--- src/rtl/condicionador_entrada.sv ---
// Input conditioning for the type-2 fuzzy core: per-period error / delta-error,
// saturated to signed 8-bit, presented offset-binary and held during the rule window.
module condicionador_entrada #(
    parameter int PERIODO   = 256,
    parameter int JANELA    = 64,
    parameter int ESCALA_DE = 0
) (
    input  logic       clk_0,
    input  logic       Srst,
    input  logic [7:0] setpoint,
    input  logic [7:0] sensor,
    input  logic       sensor_valido,
    output logic [7:0] Entrada_01,
    output logic [7:0] Entrada_02,
    output logic       EN_REGRAS,
    output logic       amostra_ausente
);

    localparam int CW = (PERIODO > 1) ? $clog2(PERIODO) : 1;
    localparam int WW = $clog2(JANELA + 1);

    typedef enum logic [2:0] {OCIOSO, CALC_E, CALC_D, ATUALIZA, JAN} estado_t;

    estado_t estado, estado_prox;

    logic [CW-1:0]      cnt;
    logic [WW-1:0]      jan_cnt;
    logic               tick, tem_amostra, jan_fim;
    logic [7:0]         sensor_reg, setpoint_snap, sensor_snap;
    logic               amostra_ok, primeiro;
    logic signed [7:0]  e_sat, de_sat, e_prev;
    logic signed [9:0]  e_full, de_full, de_esc;

    function automatic logic signed [7:0] sat8(input logic signed [9:0] v);
        if (v > 10'sd127)
            sat8 = 8'sd127;
        else if (v < -10'sd128)
            sat8 = -8'sd128;
        else
            sat8 = v[7:0];
    endfunction

    assign tick        = (cnt == CW'(PERIODO - 1));
    assign tem_amostra = amostra_ok | sensor_valido;
    assign jan_fim     = (jan_cnt == WW'(1));

    // Full-width arithmetic so saturation never sees a wrapped value
    always_comb begin
        e_full  = $signed({2'b00, setpoint_snap}) - $signed({2'b00, sensor_snap});
        de_full = $signed({{2{e_sat[7]}}, e_sat}) - $signed({{2{e_prev[7]}}, e_prev});
        de_esc  = de_full >>> ESCALA_DE;
    end

    always_comb begin
        estado_prox = estado;
        case (estado)
            OCIOSO:   if (tick && tem_amostra) estado_prox = CALC_E;
            CALC_E:   estado_prox = CALC_D;
            CALC_D:   estado_prox = ATUALIZA;
            ATUALIZA: estado_prox = JAN;
            JAN:      if (jan_fim) estado_prox = OCIOSO;
            default:  estado_prox = OCIOSO;
        endcase
    end

    always_ff @(posedge clk_0) begin
        if (Srst)
            estado <= OCIOSO;
        else
            estado <= estado_prox;
    end

    always_ff @(posedge clk_0) begin
        if (Srst || tick)
            cnt <= '0;
        else
            cnt <= cnt + 1'b1;
    end

    // Capture runs in every state; the tick-time clear below overrides it so a
    // strobe on the tick itself is consumed through the bypass path.
    always_ff @(posedge clk_0) begin
        if (Srst) begin
            sensor_reg      <= '0;
            amostra_ok      <= 1'b0;
            setpoint_snap   <= '0;
            sensor_snap     <= '0;
            e_sat           <= '0;
            de_sat          <= '0;
            e_prev          <= '0;
            primeiro        <= 1'b1;
            jan_cnt         <= '0;
            Entrada_01      <= 8'd128;
            Entrada_02      <= 8'd128;
            EN_REGRAS       <= 1'b0;
            amostra_ausente <= 1'b0;
        end else begin
            if (sensor_valido) begin
                sensor_reg <= sensor;
                amostra_ok <= 1'b1;
            end
            case (estado)
                OCIOSO: begin
                    if (tick) begin
                        if (tem_amostra) begin
                            setpoint_snap <= setpoint;
                            sensor_snap   <= sensor_valido ? sensor : sensor_reg;
                            amostra_ok    <= 1'b0;
                        end else begin
                            amostra_ausente <= 1'b1;
                        end
                    end
                end
                CALC_E: e_sat <= sat8(e_full);
                CALC_D: de_sat <= primeiro ? 8'sd0 : sat8(de_esc);
                ATUALIZA: begin
                    Entrada_01 <= {~e_sat[7], e_sat[6:0]};
                    Entrada_02 <= {~de_sat[7], de_sat[6:0]};
                    e_prev     <= e_sat;
                    primeiro   <= 1'b0;
                    jan_cnt    <= WW'(JANELA);
                    EN_REGRAS  <= 1'b1;
                end
                JAN: begin
                    if (jan_fim) begin
                        jan_cnt   <= '0;
                        EN_REGRAS <= 1'b0;
                    end else begin
                        jan_cnt <= jan_cnt - 1'b1;
                    end
                end
                default: ;
            endcase
        end
    end

endmodule
--- config.mk ---
export PLATFORM = ihp-sg13g2
export DESIGN_NAME = condicionador_entrada
export DESIGN_NICKNAME = d
export VERILOG_FILES = /design/src/rtl/condicionador_entrada.sv
export SDC_FILE = /design/constraint.sdc
export NUM_CORES = 1
export LEC_CHECK = 0
export ABC_AREA = 1
export BUFFER_PORTS_ARGS = -buffer_cell sg13g2_buf_4
export CAP_MARGIN = 20
export CORE_MARGIN = 18
export CORE_UTILIZATION = 59
export DETAILED_ROUTE_END_ITERATION = 6
export HOLD_SLACK_MARGIN = 0.12
export PLACE_DENSITY = 0.81
export SYNTH_ARGS = -nofsm -noshare
export SYNTH_HDL_FRONTEND = slang
export SYNTH_SLANG_ARGS = --single-unit
--- constraint.sdc ---
create_clock -name clk_0 -period 1.72 [get_ports clk_0]
set_clock_uncertainty 0.15 [all_clocks]
set_input_delay 0.086 -clock clk_0 [delete_from_list [all_inputs] [get_ports clk_0]]
set_output_delay 0.086 -clock clk_0 [all_outputs]
set_load 0.1 [all_outputs]
==> impl_metrics.toml, run 1 <==
[outcome]
status = "complete, but fails checks"
violations = "max-fanout violations"

[placed_design]
place_inst = 582
dpl.hpwl_um = 8470
port_buffers = 36
place_area_mm2 = 0.00829
gp_congestion = 0.486

[clock_network]
cts_buffer_depth = 2
root_buffer = "buf_4"
clk_latency_ns = 0.34
numCtsBuffers = 17
h-tree-depth = 4
cts_tree = "built"
cts_num_sinks = 79
clk_pin_slew_worst_paths_ns = 0.03

[sta]
tightestPinTransition_ns = 0.296
hold_viol_final = 0
period_minus_slack_ns = 1.60
slew_headroom = 0.882
period_share = 0.930
fmax_mhz = 625
setup_tns_ns = 0
setup_viol = 0
rsz0062_at_grt = "yes"
drv_fanout = 1
slew_viol_final = 0

[routing]
drcViolationCount = 0
drt-initial-drc-count = 228
route.metal3.wl_um = 4440
vias_per_cell = 5.30
drtPass1Iterations = 4
wl_um = 12500
dr_wl_metal4_um = 759
wl_per_cell_um = 19.9
wl_metal2_um = 7340
vias = 3343
ant_nets = 0

[power]
power.static_leakage_uw = 0.239
p_total_uw = 4050
switching_share = 0.165
seq_power_share = 0.633
combinationalPowerShare = 0.078
pwr_density_cell_mw_per_mm2 = 438
p_int_uw = 3380
p_sw_uw = 668
p_clk_frac = 0.289
ir_drop_mv = 8.23

[cells_and_area]
final_layout_size_suffix_gt1_frac = 0.163
nNetsFinal = 651
area_growth_pct = 27.9
fillCellCount = 510
postLayoutCoreUtil = 0.766
n_antenna_cell = 0
postLayoutCellArea_mm2 = 0.00923
stdcell_count = 631

[die]
core_area_mm2 = 0.0120
row_count = 29
die_w_um = 147
die_y_um = 147
design.die.area_mm2 = 0.0215
start_util = 0.599
tap-cell-count = 0
io-pin-count = 37

[global_routing]
grt_pass1_vias = 3305
grt_max_degree = 17
grt-ovfl-total = 0
antenna_found_initial = 0
grt_pass1_wl_um = 20300
grtUsageTotal = 0.0846

[synth]
synthCells = 464
yosysSeqAreaShare = 0.536
ys.warnings.count = 1
synth_area_mm2 = 0.00722
yosysUniqueCellTypes = 25
synth_top_area_cell = "dfrbpq_1"
synth.avg_cell_area_um2 = 15.6
ys_seq_elements = 79
synth_top_area_share = 0.536
ys.flop_type = "dfrbpq_1"
yosys-top-cells-area = "dfrbpq_1 54%, a21oi_1 7.3%, o21ai_1 5.9%"

[worst_setup_path]
end_kind = "flip-flop"
path_class = "reg -> reg"
worstPathArrival_ns = 1.66
cp_max_fo = 5
start_kind = "flip-flop"
cp.required_ns = 1.77

[job]
drv_cap = 0

[worst_hold_path]
hold_class = "reg -> reg"
[layout by cell type, fill, tap and decap left out, drive strengths merged]
master	synthesis	routed
buf	25	87
tiehi	1	79
dfrbpq	79	79
nand2	78	78
inv	64	65
a21oi	59	59
o21ai	47	47
nor2	43	43
dlygate4sd3	0	26
xnor2	17	17
nor3	11	11
a21o	10	10
xor2	8	8
nor2b	8	8
nand3	6	6
nand2b	4	4
nand3b	2	2
nand4	1	1
nor4	1	1
[critical path: stages (launching register included)]
cell      delay (ns)
dfrbpq_1        0.22
nor2_1          0.08
o21ai_1         0.15
nand2_1         0.10
nand2_2         0.06
nand2_2         0.05
nand2_2         0.05
nand2_2         0.05
nand2_2         0.05
nand2_2         0.05
nand2_2         0.04
nand2_2         0.05
nand2_2         0.06
nor2b_1         0.05
nor2b_2         0.09
nand2_1         0.08
a21oi_1         0.08
[logic make-up after synthesis]
logic type / Yosys count / share of synthesized area
simple gates: 154 / 0.179
other cells: 1 / 0.00101
flops: 79 / 0.536
compound gates: 116 / 0.152
xor+xnor: 25 / 0.0503
buf+inv: 89 / 0.0817
[per-layer routing]
layer,GRT usage,share of wire
Metal5,0,0.00088
Metal4,0,0.060
Metal2,0.247,0.58
Metal3,0.109,0.35
[final cells by class]
type                    instances  area [µm²]  area share
tie cells                      79         573      0.0621
flip-flops and latches         79        3870       0.420
repair buffers                 96        1250       0.135
clock inverters                 1        5.44    0.000590
inverters                      64         361      0.0391
clock buffers                  17         392      0.0425
multi-input cells             295        2770       0.301
[cell usage after synthesis, types with 2 or more instances]
master,n
a21o_1,10
a21oi_1,58
buf_1,21
buf_4,2
buf_8,2
dfrbpq_1,79
inv_1,57
inv_2,7
nand2_1,52
nand2_2,26
nand2b_1,4
nand3_1,6
nand3b_1,2
nor2_1,43
nor2b_1,7
nor3_1,10
o21ai_1,47
xnor2_1,17
xor2_1,8
[power groups by stage]
stage	combinational [µW]	clock, µW	sequential, µW
2_1_floorplan	189	0	2580
3_3_place_gp	252	0	2580
3_5_place_dp	260	0	2580
4_1_cts	305	1180	2560
5_1_grt	350	1270	2560
6_report	316	1170	2560
[path summary, 6_finish.rpt]
path,depth (start not counted),startpoint,slack [ns],to
worst min-delay path,1,cnt[0],0.11,cnt[0]
worst min register to register,1,cnt[0],0.11,cnt[0]
worst max register to register,16,e_sat[0],0.12,de_sat[2]
worst max-delay path,16,e_sat[0],0.12,de_sat[2]
[repair_timing]
item	in CTS	in global routing
endpoints found under the hold margin	73	0
hold buffers	26	0
endpoints found under the setup margin	0	21
setup buffers	0	5
resized for setup	0	16
[per-stage QoR]
step                hold slack [ns]  worst slack, ns
CTS                           0.137           0.0616
global placement              0.114            0.165
floorplan                    0.0770            0.330
detailed placement            0.116           0.0890
finish                        0.114            0.120
global route                  0.127         -0.00800
Power figures use the tool's default switching activity.
==> inputs of run 2 (changes only) <==
--- a/config.mk
+++ b/config.mk
@@ -8,11 +8,13 @@
 export ABC_AREA = 1
 export BUFFER_PORTS_ARGS = -buffer_cell sg13g2_buf_4
 export CAP_MARGIN = 20
+export CELL_PAD_IN_SITES_DETAIL_PLACEMENT = 0
+export CELL_PAD_IN_SITES_GLOBAL_PLACEMENT = 2
 export CORE_MARGIN = 18
-export CORE_UTILIZATION = 59
+export CORE_UTILIZATION = 39
 export DETAILED_ROUTE_END_ITERATION = 6
 export HOLD_SLACK_MARGIN = 0.12
-export PLACE_DENSITY = 0.81
+export PLACE_DENSITY = 0.8
 export SYNTH_ARGS = -nofsm -noshare
 export SYNTH_HDL_FRONTEND = slang
 export SYNTH_SLANG_ARGS = --single-unit
==> run 2 against run 1 <==
Effect of this change:
- the run still ends with max-fanout violations unresolved
- combinational power down 7.9%
- utilization fell by 25 points
- worst hold slack better by 0.020 ns
- count of clock-buffer cells in the layout unchanged
- register-to-register slack lost 0.05 ns
- sequential cell count unchanged
- final cell count rose by 4.0%
- worst setup slack got worse by 0.049 ns
- clock power hardly changed
- via count shrank 4.9%
- highest routed layer unchanged
==> impl_metrics.toml, run 2 (synthesis results as in run 1) <==
[global_routing]
grtUsageTotal = 0.0539
grt-ovfl-total = 0
antenna_found_initial = 0
grt_pass1_wl_um = 18100
grt_pass1_vias = 3185
grt_max_degree = 17

[routing]
ant_nets = 0
vias = 3178
wl_metal2_um = 6450
dr_wl_metal4_um = 47
vias_per_cell = 4.84
wl_um = 11400
drtPass1Iterations = 4
drcViolationCount = 0
route.metal3.wl_um = 4930
wl_per_cell_um = 17.4
drt-initial-drc-count = 99

[placed_design]
gp_congestion = 0.464
place_area_mm2 = 0.00828
place_inst = 581
port_buffers = 36
dpl.hpwl_um = 8450

[worst_setup_path]
timing.rr.start = "cnt[0]"
crit_path_start = "cnt[0]"
start_kind = "flip-flop"
path_class = "reg -> reg"
end_kind = "flip-flop"
cp.required_ns = 1.78
cp_max_fo = 3
worstPathArrival_ns = 1.71

[sta]
period_share = 0.959
slew_headroom = 0.877
setup_viol = 0
fmax_mhz = 606
slew_viol_final = 0
tightestPinTransition_ns = 0.307
period_minus_slack_ns = 1.65
drv_fanout = 1
hold_viol_final = 0

[clock_network]
cts_tree = "built"
root_buffer = "buf_4"
clk_pin_slew_worst_paths_ns = 0.03
numCtsBuffers = 17
h-tree-depth = 4
cts_num_sinks = 79
cts_buffer_depth = 2
clk_latency_ns = 0.34

[power]
power.static_leakage_uw = 0.582
ir_drop_mv = 5.70
pwr_density_cell_mw_per_mm2 = 432

[cells_and_area]
final_layout_size_suffix_gt1_frac = 0.148
area_growth_pct = 29.2
nNetsFinal = 676
stdcell_count = 656
final_cell_mix = "79 x tiehi, 77 x dfrbpq_1, 60 x buf_1, 58 x inv_1, 58 x a21oi_1"
n_antenna_cell = 0
final_common_cell = "tiehi"
postLayoutCellArea_mm2 = 0.00933

[die]
design.die.area_mm2 = 0.0296
io-pin-count = 37
die_w_um = 172
row_count = 35
die_y_um = 172
tap-cell-count = 0
core_area_mm2 = 0.0179
start_util = 0.403

[worst_hold_path]
hold_class = "reg -> reg"
hold_path.startpoint = "de_sat[7]"

[job]
drv_cap = 0

[outcome]
status = "complete, but fails checks"
violations = "max-fanout violations"
[run 2: stage by stage]
stage	setup TNS, ns	setup WS, ns	hold WS [ns]	total power, µW	utilization
after global placement	0	0.138	0.101	2840	0.463
after CTS	0	0.0699	0.139	4060	0.503
after floorplan	0	0.330	0.0770	2770	-
final	0	0.0707	0.134	4030	0.521
after global routing	-0.182	-0.0455	0.151	4180	0.521
after detailed placement	0	0.0822	0.102	2850	0.463
[run 2: critical path, stage by stage, from the launching register on]
cell      delay [ns]
dfrbpq_2        0.19
nand2_2         0.05
inv_2           0.03
nand2_2         0.04
inv_2           0.04
nand2_2         0.05
inv_2           0.04
buf_1           0.07
buf_1           0.07
buf_1           0.06
buf_1           0.06
buf_1           0.06
buf_1           0.06
buf_1           0.07
buf_1           0.07
buf_1           0.07
buf_1           0.07
buf_1           0.06
buf_1           0.07
nor2_1          0.03
nor3_1          0.09
[run 2: power by group]
part           internal [µW]  switching, µW
combinational            127            164
clock                    703            474
sequential              2530           22.7
[run 2: cell type report]
class,instances,area [µm²]
tie,79,573
multi-input combinational,295,2760
timing repair buffer,121,1360
clock buffer,17,392
inverter,64,361
fill,1053,8580
clock inverter,1,5.44
sequential,79,3870
[run 2: routing by layer]
layer / track usage / part of all wire / up-vias
Metal5: 0 / 0.00061 / -
Metal4: 0 / 0.0041 / 2
Metal3: 0.0896 / 0.43 / 18
Metal2: 0.130 / 0.56 / 1319
Metal1: - / - / 1839
[run 2: worst paths after layout]
path                   endpoint  slack, ns  cells past startpoint
hold reg to reg   Entrada_02[7]       0.13                      1
setup reg to reg         cnt[4]       0.07                     20
setup / recovery         cnt[4]       0.07                     20
hold / removal    Entrada_02[7]       0.13                      1
[run 2: timing repair]
action,in CTS,in global routing
setup endpoints to repair,0,24
hold endpoints to repair,55,0
hold buffers,20,0
setup buffers,0,37
resized for setup,0,6
==> inputs of run 3 (changes only) <==
--- a/config.mk
+++ b/config.mk
@@ -11,10 +11,10 @@
 export CELL_PAD_IN_SITES_DETAIL_PLACEMENT = 0
 export CELL_PAD_IN_SITES_GLOBAL_PLACEMENT = 2
 export CORE_MARGIN = 18
-export CORE_UTILIZATION = 39
+export CORE_UTILIZATION = 42
 export DETAILED_ROUTE_END_ITERATION = 6
 export HOLD_SLACK_MARGIN = 0.12
-export PLACE_DENSITY = 0.8
+export PLACE_DENSITY = 0.86
 export SYNTH_ARGS = -nofsm -noshare
 export SYNTH_HDL_FRONTEND = slang
 export SYNTH_SLANG_ARGS = --single-unit
==> constraint.sdc (replaced) <==
create_clock -name clk_0 -period 2 [get_ports clk_0]
set_clock_uncertainty 0.15 [all_clocks]
set_input_delay 0.1 -clock clk_0 [delete_from_list [all_inputs] [get_ports clk_0]]
set_output_delay 0.1 -clock clk_0 [all_outputs]
set_load 0.1 [all_outputs]
==> run 3 against run 2 <==
Effect of this change:
- the run still ends with max-fanout violations unresolved
- via count decreased by 5.9%
- global-route usage increased by 0.31 points
- wire length shrank 5.9%
- non-clock buffer count shrank 42
- largest cell class unchanged
- largest power group unchanged
==> impl_metrics.toml, run 3 (synthesis results as in run 1) <==
[routing]
vias = 2989
drcViolationCount = 0
wl_um = 10800
wl_per_cell_um = 17.5
dr_wl_metal4_um = 23
route.metal3.wl_um = 4650
drtPass1Iterations = 4
ant_nets = 0
drt-initial-drc-count = 81
wl_metal2_um = 6090
vias_per_cell = 4.87

[placed_design]
gp_congestion = 0.480
place_area_mm2 = 0.00826
dpl.hpwl_um = 8350
port_buffers = 36

[worst_setup_path]
crit_path_start = "cnt[0]"
cp.required_ns = 2.07
crit_top_cell = "nand2_2"
worstPathArrival_ns = 1.80
crit_path_cell_trace = "nand2_2 > inv_2 > nand2_2 > inv_2 > nand2_2 > inv_2 > nand2_2 > inv_2 > nand2_2 > inv_2 > nand2_2 > nor3_2 > nand2b_1 > buf_2 > buf_1 > o21ai_1 > a21oi_1"
end_kind = "flip-flop"
path_class = "reg -> reg"
cpPeakStageDelay_ns = 0.21
start_kind = "flip-flop"
critPathSlowestCell = "nand2b_1"
timing.rr.start = "cnt[0]"
cp_max_fo = 8

[clock_network]
cts_buffer_depth = 2
numCtsBuffers = 17
clk_pin_slew_worst_paths_ns = 0.03
cts_num_sinks = 79
root_buffer = "buf_4"
h-tree-depth = 4
cts_setup_buffers = 0
clk_latency_ns = 0.34
cts_tree = "built"
cts_hold_buf = 18
cts_resized = 0

[sta]
drv_fanout = 1
tightestPinTransition_ns = 0.296
fmax_mhz = 578
period_minus_slack_ns = 1.73
rsz0062_at_grt = "no"
slew_viol_final = 0
period_share = 0.865
slew_headroom = 0.882
hold_viol_final = 0
hold_ws_ns = 0.131
setup_tns_ns = 0
setup_viol = 0

[power]
ir_drop_mv = 5.97
seq_power_share = 0.637
p_sw_uw = 562
p_int_uw = 2890
combinationalPowerShare = 0.071
pwr_density_cell_mw_per_mm2 = 385
power.static_leakage_uw = 0.531
switching_share = 0.163
p_clk_frac = 0.292

[job]
drv_cap = 0

[outcome]
status = "complete, but fails checks"
violations = "max-fanout violations"

[cells_and_area]
fillCellCount = 974
postLayoutCellArea_mm2 = 0.00896
final_cell_mix = "79 x dfrbpq_1, 79 x tiehi, 58 x inv_1, 58 x a21oi_1, 52 x nand2_1"
n_antenna_cell = 0
area_growth_pct = 24.1
regArea_mm2 = 0.00387
final_layout_size_suffix_gt1_frac = 0.150
multiInputGateArea_mm2 = 0.00275
nNetsFinal = 634

[die]
start_util = 0.430
row_count = 34
core_area_mm2 = 0.0168
io-pin-count = 37
die_y_um = 167
design.die.area_mm2 = 0.0279
tap-cell-count = 0
die_w_um = 167

[global_routing]
grtUsageTotal = 0.0570
grt_pass1_wl_um = 18400
grt-ovfl-total = 0
grt_pass1_vias = 3310
antenna_found_initial = 0
grt_max_degree = 17

[worst_hold_path]
hold_path.startpoint = "de_sat[7]"
hold_class = "reg -> reg"
[run 3: changes by cell type in the layout (fill, tap and decap cells not counted)]
cell / before / now
dfrbpq_2: 2 / 0
buf_1: 60 / 22
nand2b_1: 3 / 4
nand2b_2: 1 / 0
buf_8: 18 / 16
buf_2: 2 / 3
buf_4: 38 / 37
dlygate4sd3_1: 20 / 18
dfrbpq_1: 77 / 79
[run 3: worst paths after layout]
path	endpoint	slack [ns]	cells after the start
max	setpoint_snap[2]	0.27	17
min	Entrada_02[7]	0.13	1
max reg2reg	setpoint_snap[2]	0.27	17
min reg2reg	Entrada_02[7]	0.13	1
[run 3: area by class of cell]
cell class | count | share of cell area
tie cells | 79 | 0.0640
repair buffers | 79 | 0.112
clock buffers | 17 | 0.0438
clock inverters | 1 | 0.000608
multi-input cells | 295 | 0.307
inverters | 64 | 0.0403
flip-flops and latches | 79 | 0.432
[run 3: through the flow]
| stage | std cells | utilization | power (µW) | worst slack, ns |
|---|---|---|---|---|
| floorplan | 542 | - | 2380 | 0.610 |
| global placement | 578 | 0.493 | 2440 | 0.345 |
| global route | 614 | 0.534 | 3580 | 0.116 |
| detailed placement | 578 | 0.493 | 2450 | 0.268 |
| CTS | 614 | 0.534 | 3490 | 0.254 |
| finish | 614 | 0.534 | 3450 | 0.270 |
[run 3: worst max-delay path: cells and delay by family, from the launching register on]
| family | cells | cell delay [ns] |
|---|---|---|
| buffers and inverters | 7 | 0.46 |
| flip-flops | 1 | 0.20 |
| AND/OR/NAND/NOR | 8 | 0.66 |
| AO/OA/AOI/OAI | 2 | 0.14 |
[run 3: power groups by stage]
stage               Sequential [µW]  Clock (µW)  Combinational, µW
floorplan                      2220           0                163
global placement               2220           0                225
detailed placement             2220           0                226
CTS                            2200        1040                249
global route                   2200        1100                280
finish                         2200        1010                247
[run 3: routing by layer]
metal,vias up,global-route usage,share of wire
Metal1,1757,-,-
Metal2,1222,0.143,0.57
Metal3,10,0.0914,0.43
Metal4,0,0,0.0021
Metal5,-,0,0
